### src/rtl/nonce_search_pkg.sv
`default_nettype none
// ============================================================================
// Module   : nonce_search_pkg
// Brief    : Shared widths, FSM state encoding and nonce-insertion helper for
//            the nonce search controller.
// Revision : 1.0 - initial release
// ============================================================================
package nonce_search_pkg;

    localparam int NONCE_W = 32;
    localparam int BLOCK_W = 512;
    localparam int HASH_W  = 256;

    typedef logic [2:0] state_t;

    localparam state_t S_IDLE  = 3'd0;
    localparam state_t S_CRST  = 3'd1;
    localparam state_t S_START = 3'd2;
    localparam state_t S_WAIT  = 3'd3;
    localparam state_t S_CHECK = 3'd4;

    // Replace 32-bit word 'word' of the template with the nonce.
    function automatic logic [BLOCK_W-1:0] insert_nonce(
        input logic [BLOCK_W-1:0] tmpl,
        input logic [NONCE_W-1:0] nonce,
        input logic [3:0]         word
    );
        logic [BLOCK_W-1:0] mask;
        logic [BLOCK_W-1:0] ins;
        mask = {{(BLOCK_W-NONCE_W){1'b0}}, {NONCE_W{1'b1}}} << {word, 5'd0};
        ins  = {{(BLOCK_W-NONCE_W){1'b0}}, nonce} << {word, 5'd0};
        return (tmpl & ~mask) | ins;
    endfunction

endpackage
`default_nettype wire

### src/rtl/nonce_search_ctrl_hash_lt_cmp.sv
`default_nettype none
// ============================================================================
// Module   : hash_lt_cmp
// Brief    : 256-bit unsigned less-than; combinational so it can be pipelined
//            later without touching the controller interface.
// Revision : 1.0 - initial release
// ============================================================================
module hash_lt_cmp
    import nonce_search_pkg::*;
(
    input  logic [HASH_W-1:0] i_a,
    input  logic [HASH_W-1:0] i_b,
    output logic              o_lt
);

    assign o_lt = (i_a < i_b);

endmodule
`default_nettype wire

### src/rtl/nonce_search_ctrl.sv
`default_nettype none
// ============================================================================
// Module   : nonce_search_ctrl
// Brief    : Sequences one SHA256 core through a nonce range, stopping on the
//            first hash below target, range end, abort or core timeout.
// Revision : 1.0 - initial release
// ============================================================================
module nonce_search_ctrl
    import nonce_search_pkg::*;
#(
    parameter int NONCE_WORD   = 3,
    parameter int CORE_TIMEOUT = 1024
) (
    input  logic               clk,
    input  logic               reset,
    input  logic [BLOCK_W-1:0] cfg_block,
    input  logic [HASH_W-1:0]  cfg_target,
    input  logic [NONCE_W-1:0] cfg_nonce_start,
    input  logic [NONCE_W-1:0] cfg_nonce_end,
    input  logic               go,
    input  logic               abort,
    output logic               busy,
    output logic               found,
    output logic               exhausted,
    output logic               timeout,
    output logic [NONCE_W-1:0] result_nonce,
    output logic [HASH_W-1:0]  result_hash,
    output logic [31:0]        attempts,
    output logic               core_reset,
    output logic               core_start,
    output logic [BLOCK_W-1:0] core_block,
    input  logic [HASH_W-1:0]  core_hash,
    input  logic               core_done
);

    localparam logic [15:0] c_WAIT_LAST  = 16'(CORE_TIMEOUT - 1);
    localparam logic [3:0]  c_NONCE_WORD = 4'(NONCE_WORD);

    state_t              r_state;
    logic [BLOCK_W-1:0]  r_block;
    logic [HASH_W-1:0]   r_target;
    logic [NONCE_W-1:0]  r_nonce;
    logic [NONCE_W-1:0]  r_nonce_end;
    logic [15:0]         r_wait;
    logic                r_core_rst;
    logic                r_found;
    logic                r_exhausted;
    logic                r_timeout;
    logic [NONCE_W-1:0]  r_result_nonce;
    logic [HASH_W-1:0]   r_result_hash;
    logic [31:0]         r_attempts;
    logic [BLOCK_W-1:0]  r_core_block;
    logic                w_hit;

    hash_lt_cmp u_cmp (
        .i_a  (r_result_hash),
        .i_b  (r_target),
        .o_lt (w_hit)
    );

    always_ff @(posedge clk) begin
        if (reset) begin
            r_state        <= S_IDLE;
            r_block        <= '0;
            r_target       <= '0;
            r_nonce        <= '0;
            r_nonce_end    <= '0;
            r_wait         <= '0;
            r_core_rst     <= 1'b0;
            r_found        <= 1'b0;
            r_exhausted    <= 1'b0;
            r_timeout      <= 1'b0;
            r_result_nonce <= '0;
            r_result_hash  <= '0;
            r_attempts     <= '0;
            r_core_block   <= '0;
        end else begin
            r_core_rst <= 1'b0;
            // Abort outranks done and timeout; status flags are left alone.
            if (abort && (r_state != S_IDLE)) begin
                r_core_rst <= 1'b1;
                r_state    <= S_IDLE;
            end else begin
                case (r_state)
                    S_IDLE: begin
                        if (go && !abort) begin
                            r_block     <= cfg_block;
                            r_target    <= cfg_target;
                            r_nonce     <= cfg_nonce_start;
                            r_nonce_end <= cfg_nonce_end;
                            r_attempts  <= '0;
                            r_found     <= 1'b0;
                            r_exhausted <= 1'b0;
                            r_timeout   <= 1'b0;
                            r_core_rst  <= 1'b1;
                            r_state     <= S_CRST;
                        end
                    end
                    S_CRST: begin
                        r_core_block <= insert_nonce(r_block, r_nonce, c_NONCE_WORD);
                        r_state      <= S_START;
                    end
                    S_START: begin
                        r_wait  <= '0;
                        r_state <= S_WAIT;
                    end
                    S_WAIT: begin
                        if (core_done) begin
                            r_result_hash <= core_hash;
                            r_state       <= S_CHECK;
                        end else if (r_wait == c_WAIT_LAST) begin
                            r_timeout  <= 1'b1;
                            r_core_rst <= 1'b1;
                            r_state    <= S_IDLE;
                        end else begin
                            r_wait <= r_wait + 16'd1;
                        end
                    end
                    S_CHECK: begin
                        r_result_nonce <= r_nonce;
                        if (r_attempts != '1) begin
                            r_attempts <= r_attempts + 32'd1;
                        end
                        if (w_hit) begin
                            r_found <= 1'b1;
                            r_state <= S_IDLE;
                        end else if (r_nonce == r_nonce_end) begin
                            r_exhausted <= 1'b1;
                            r_state     <= S_IDLE;
                        end else begin
                            // Core is re-reset so a lingering done cannot leak into the next WAIT.
                            r_nonce    <= r_nonce + 32'd1;
                            r_core_rst <= 1'b1;
                            r_state    <= S_CRST;
                        end
                    end
                    default: r_state <= S_IDLE;
                endcase
            end
        end
    end

    assign busy         = (r_state != S_IDLE);
    assign found        = r_found;
    assign exhausted    = r_exhausted;
    assign timeout      = r_timeout;
    assign result_nonce = r_result_nonce;
    assign result_hash  = r_result_hash;
    assign attempts     = r_attempts;
    assign core_reset   = reset | r_core_rst;
    assign core_start   = (r_state == S_START);
    assign core_block   = r_core_block;

endmodule
`default_nettype wire

### config.mk
export PLATFORM = asap7
export DESIGN_NAME = nonce_search_ctrl
export DESIGN_NICKNAME = d
export VERILOG_FILES = /design/src/rtl/nonce_search_pkg.sv /design/src/rtl/nonce_search_ctrl_hash_lt_cmp.sv /design/src/rtl/nonce_search_ctrl.sv
export SDC_FILE = /design/constraint.sdc
export NUM_CORES = 2
export LEC_CHECK = 0
export ABC_AREA = 1
export BUFFER_PORTS_ARGS = -buffer_cell BUFx4_ASAP7_75t_R
export CAP_MARGIN = 20
export CORE_AREA = 2 2 64.2 64.4
export CORNER = BC
export CTS_BUF_LIST = BUFx4_ASAP7_75t_R BUFx8_ASAP7_75t_R BUFx16f_ASAP7_75t_R
export DETAILED_ROUTE_END_ITERATION = 10
export DIE_AREA = 0 0 66.2 66.4
export GPL_ROUTABILITY_DRIVEN = 0
export PLACE_DENSITY = 0.48
export SLEW_MARGIN = 10
export SYNTH_ARGS = -nofsm -noshare
export SYNTH_HDL_FRONTEND = slang
export SYNTH_HIERARCHICAL = 1
export SYNTH_MINIMUM_KEEP_SIZE = 0
export SYNTH_SLANG_ARGS = --single-unit
export TNS_END_PERCENT = 50
### constraint.sdc
# times in ps, capacitances in fF
create_clock -name clk -period 560 [get_ports clk]
set_input_delay 84 -clock clk [delete_from_list [all_inputs] [get_ports clk]]
set_output_delay 84 -clock clk [all_outputs]
set_load 1 [all_outputs]
==> results.txt <==
- Outcome: complete, no violations
* Pin count of the biggest net entering global routing: approximately 110
* Post-synthesis sequential element count: between 1.5k and 2k
* Iteration-0 DRC Markers: 2013
* Worst Tran Pin Value: about 260 ps
- STA puts the critical path data required time at between 600 and 700 ps.
* Number of buffers inserted by port buffering: between 1.5k and 2k
* Critical path's largest stage delay: about 50 ps
- Wires add up to about 43 mm.
- Total clock buffers created by CTS: 98
- Synthesized net count: around 10k
- Skew-Pair Late Insertion Delay: roughly 100 ps
- In this run the number of H-tree levels came out at 3.
- The count of final hold-check violations is 0.
- Pwr/cell area: around 9200 nW/µm²
* Worst path slowest cell: DFFHQNx1
* Maximum root-to-sink buffer count: 4
- Excluding fillers, the count of instances in the completed layout stands at 12.3k.
* Fraction of final layout cells with drive strength greater than 1: between 40% and 50%
- The setup path with the least slack is of type reg2reg.
* Largest vdd supply drop: ~4300 µV
* Starting density of the core: 29.2%
- After detailed placement, the total cell area comes to roughly 1300 µm².
- In the finished design, the share of the clock period the worst path needs comes to 69.1%.
* Wire length of the first global-routing pass: slightly below 60 mm
* FF-to-FF setup slack: roughly 170 ps
- Per-instance average area after synthesis: 0.125 µm²
- After detailed routing, the number of vias per cell comes to 7.33.
- Total leakage power: 960 nW
- Total power for the finished layout comes to about 13 mW.
- # diodes: 0
- Sequential cells were found to cover between 40% and 50% of the synthesized design area.
- After routing, the total negative slack on setup checks comes to 0 ps.
- Length of the first detailed-routing pass in iterations: 4
- Startpoint types: flip-flop
- Net count, final: between 10k and 15k
- For the final database, setup skew stands at 12.9 ps.
- Number of nets with antenna violations after detailed routing: 0
* Post-CTS Setup Inserts: 0
- Average wire length per cell after detail routing: about 3.5 µm
* Clock-pin transition on the worst setup and hold timing paths: about 14 ps
* Placeable core region: between 3000 and 4000 µm²
- After legalization and detailed placement, the total HPWL measured around 34 mm.
- The initialized floorplan defines 230 standard-cell rows.
* Remaining max-slew budget at the tightest pin: roughly 20%
- Most frequent cells in the layout: BUFx4, INVx1, NAND2x1
- Walking the worst path, the cells encountered are INVx2 -> AND3x1 -> BUFx3 -> NAND2x2 -> NAND2x1 -> OA21x2 -> OAI21x1 -> BUFx3 -> AO21x1 -> AOI21x1.
* Die outline area: ~4400 µm²
- Along the worst path, the maximum fanout reaches 39.
* Pre-CTS WS: ~170 ps
* Max-capacitance violation count: 0
* Die H: ~66 µm
- The number of different library cells used by synthesis comes to 37.
* F_max: around 2.6 GHz
* Worst hold path class: in2reg
- Leftover overflow at the end of global routing: 0
- With fillers left out, the area of the finished cells amounts to roughly 1400 µm².
* Cell count after synthesis: just over 9k
* Most common cell after layout, fill and taps aside: BUFx4
* Layout overhead on the synthesized area: 26.7%
- The clock net in this run drives a total of between 1.5k and 2k sinks.
* Critical path endpoint category: flip-flop
- Shortest clock period the worst path allows after layout: between 300 and 400 ps
* Overall routing resource usage: approximately 11%
- DIE WIDTH: 66.2 µm
* Number of buffers added to fix hold violations after cts: approximately 1000
- Counting tap cells, the placed design contains a total of 11.2k instances.
- Synth Cell Area: 1130 µm²
- For this design the top-level I/O count stands at 1931.
- Setup repair after global routing missed its margin: no
- Most used cell along the critical path: BUFx3
- Yosys synthesis warning count: 33
- Clock tree from TritonCTS: done
- Vias in the first global route: approximately 80k
* Drc violations: 0
- The routed layout has ~90k vias.
- Post-cts sizing count: 0
- Fin worst setup slack: ~170 ps
- Count of final setup violators: 0
* CP arrival: between 400 and 500 ps
- Cell chosen for the clock root: BUFx16f
- The number of max-slew violations in the final report was 0.
-- cells by family after synthesis --
family,Yosys count,share of synthesized area (%)
compound gates,2085,21.3
buf+inv,2515,11.4
flops,1655,42.8
xor+xnor,260,3.76
simple gates,2531,20.7
-- final timing paths --
kind	to	cells after the start	from
worst max-delay path	r_nonce[5]	10	r_state[2]
worst min-delay path	r_block[408]	2	cfg_block[408]
worst max register to register	r_nonce[5]	10	r_state[2]
worst min register to register	found	1	found
-- Yosys cell counts, drive strengths merged --
cell type,number,area [µm²]
INV,1905,83.6
NAND2,1727,152
DFFHQN,1655,483
OA211,1537,179
BUF,610,44.9
NOR2,377,34.7
OR4,258,26.3
AOI21,224,26.1
XOR2,194,31.8
OAI21,156,18.2
OA21,109,11.1
XNOR2,66,10.6
AND2,58,5.13
AND3,48,4.21
AO21,47,4.11
NAND3,39,7.30
NOR3,10,1.74
AND4,7,0.714
AOI211,4,0.700
OA22,4,0.583
OR5,3,0.350
AND5,2,0.233
AO32,2,0.233
AOI22,2,0.292
OR2,2,0.175
-- power breakdown --
group / internal, mW / total, mW / leakage (nW) / switching, mW
logic: 1.91 / 3.69 / 648 / 1.78
registers: 5.30 / 5.66 / 271 / 0.362
clock network: 1.95 / 3.75 / 41.1 / 1.81
total: 9.16 / 13.1 / 960 / 3.95
-- cell type report --
type	instances	area, µm²
fill	18889	2430
multi-input combinational	4876	516
tap	692	20.2
inverter	1905	83.7
sequential	1655	483
clock inverter	47	6.36
clock buffer	130	37.5
timing repair buffer	3015	281
-- state kept, by name, summed over array words and instances (netlist names) --
| name | flops |
|---|---|
| timeout | 1 |
| r_block | 480 |
| r_target | 256 |
| attempts | 32 |
| r_core_rst | 1 |
| result_hash | 256 |
| result_nonce | 32 |
| found | 1 |
| core_block | 512 |
| r_wait | 16 |
| r_nonce | 32 |
| r_state | 3 |
| r_nonce_end | 32 |
| exhausted | 1 |
-- layer usage --
| metal | GRT usage (%) | vias to the layer above | wire [µm] |
|---|---|---|---|
| M6 | 0.0333 | 4 | 22 |
| M7 | 0 | - | 0 |
| M4 | 6.80 | 1370 | 5950 |
| M3 | 19.6 | 5623 | 17700 |
| M2 | 23.9 | 49351 | 15800 |
| M5 | 5.55 | 20 | 3680 |
| M1 | - | 33906 | - |
-- through the flow --
stage                     utilization [%]  hold WS, ps
after floorplan                         -         35.2
after CTS                            37.0       0.0160
final                                37.0         21.6
after global placement               34.0         37.2
after detailed placement             34.0         37.2
after global routing                 37.0         8.69
-- critical path: cells and delay by family, from the launching register on --
family                 cells  cell delay [ps]
AO/OA/AOI/OAI              4               81
buffers and inverters      3              100
flip-flops                 1               50
AND/OR/NAND/NOR            3              115
No activity file was read; power rests on OpenSTA's default activity.
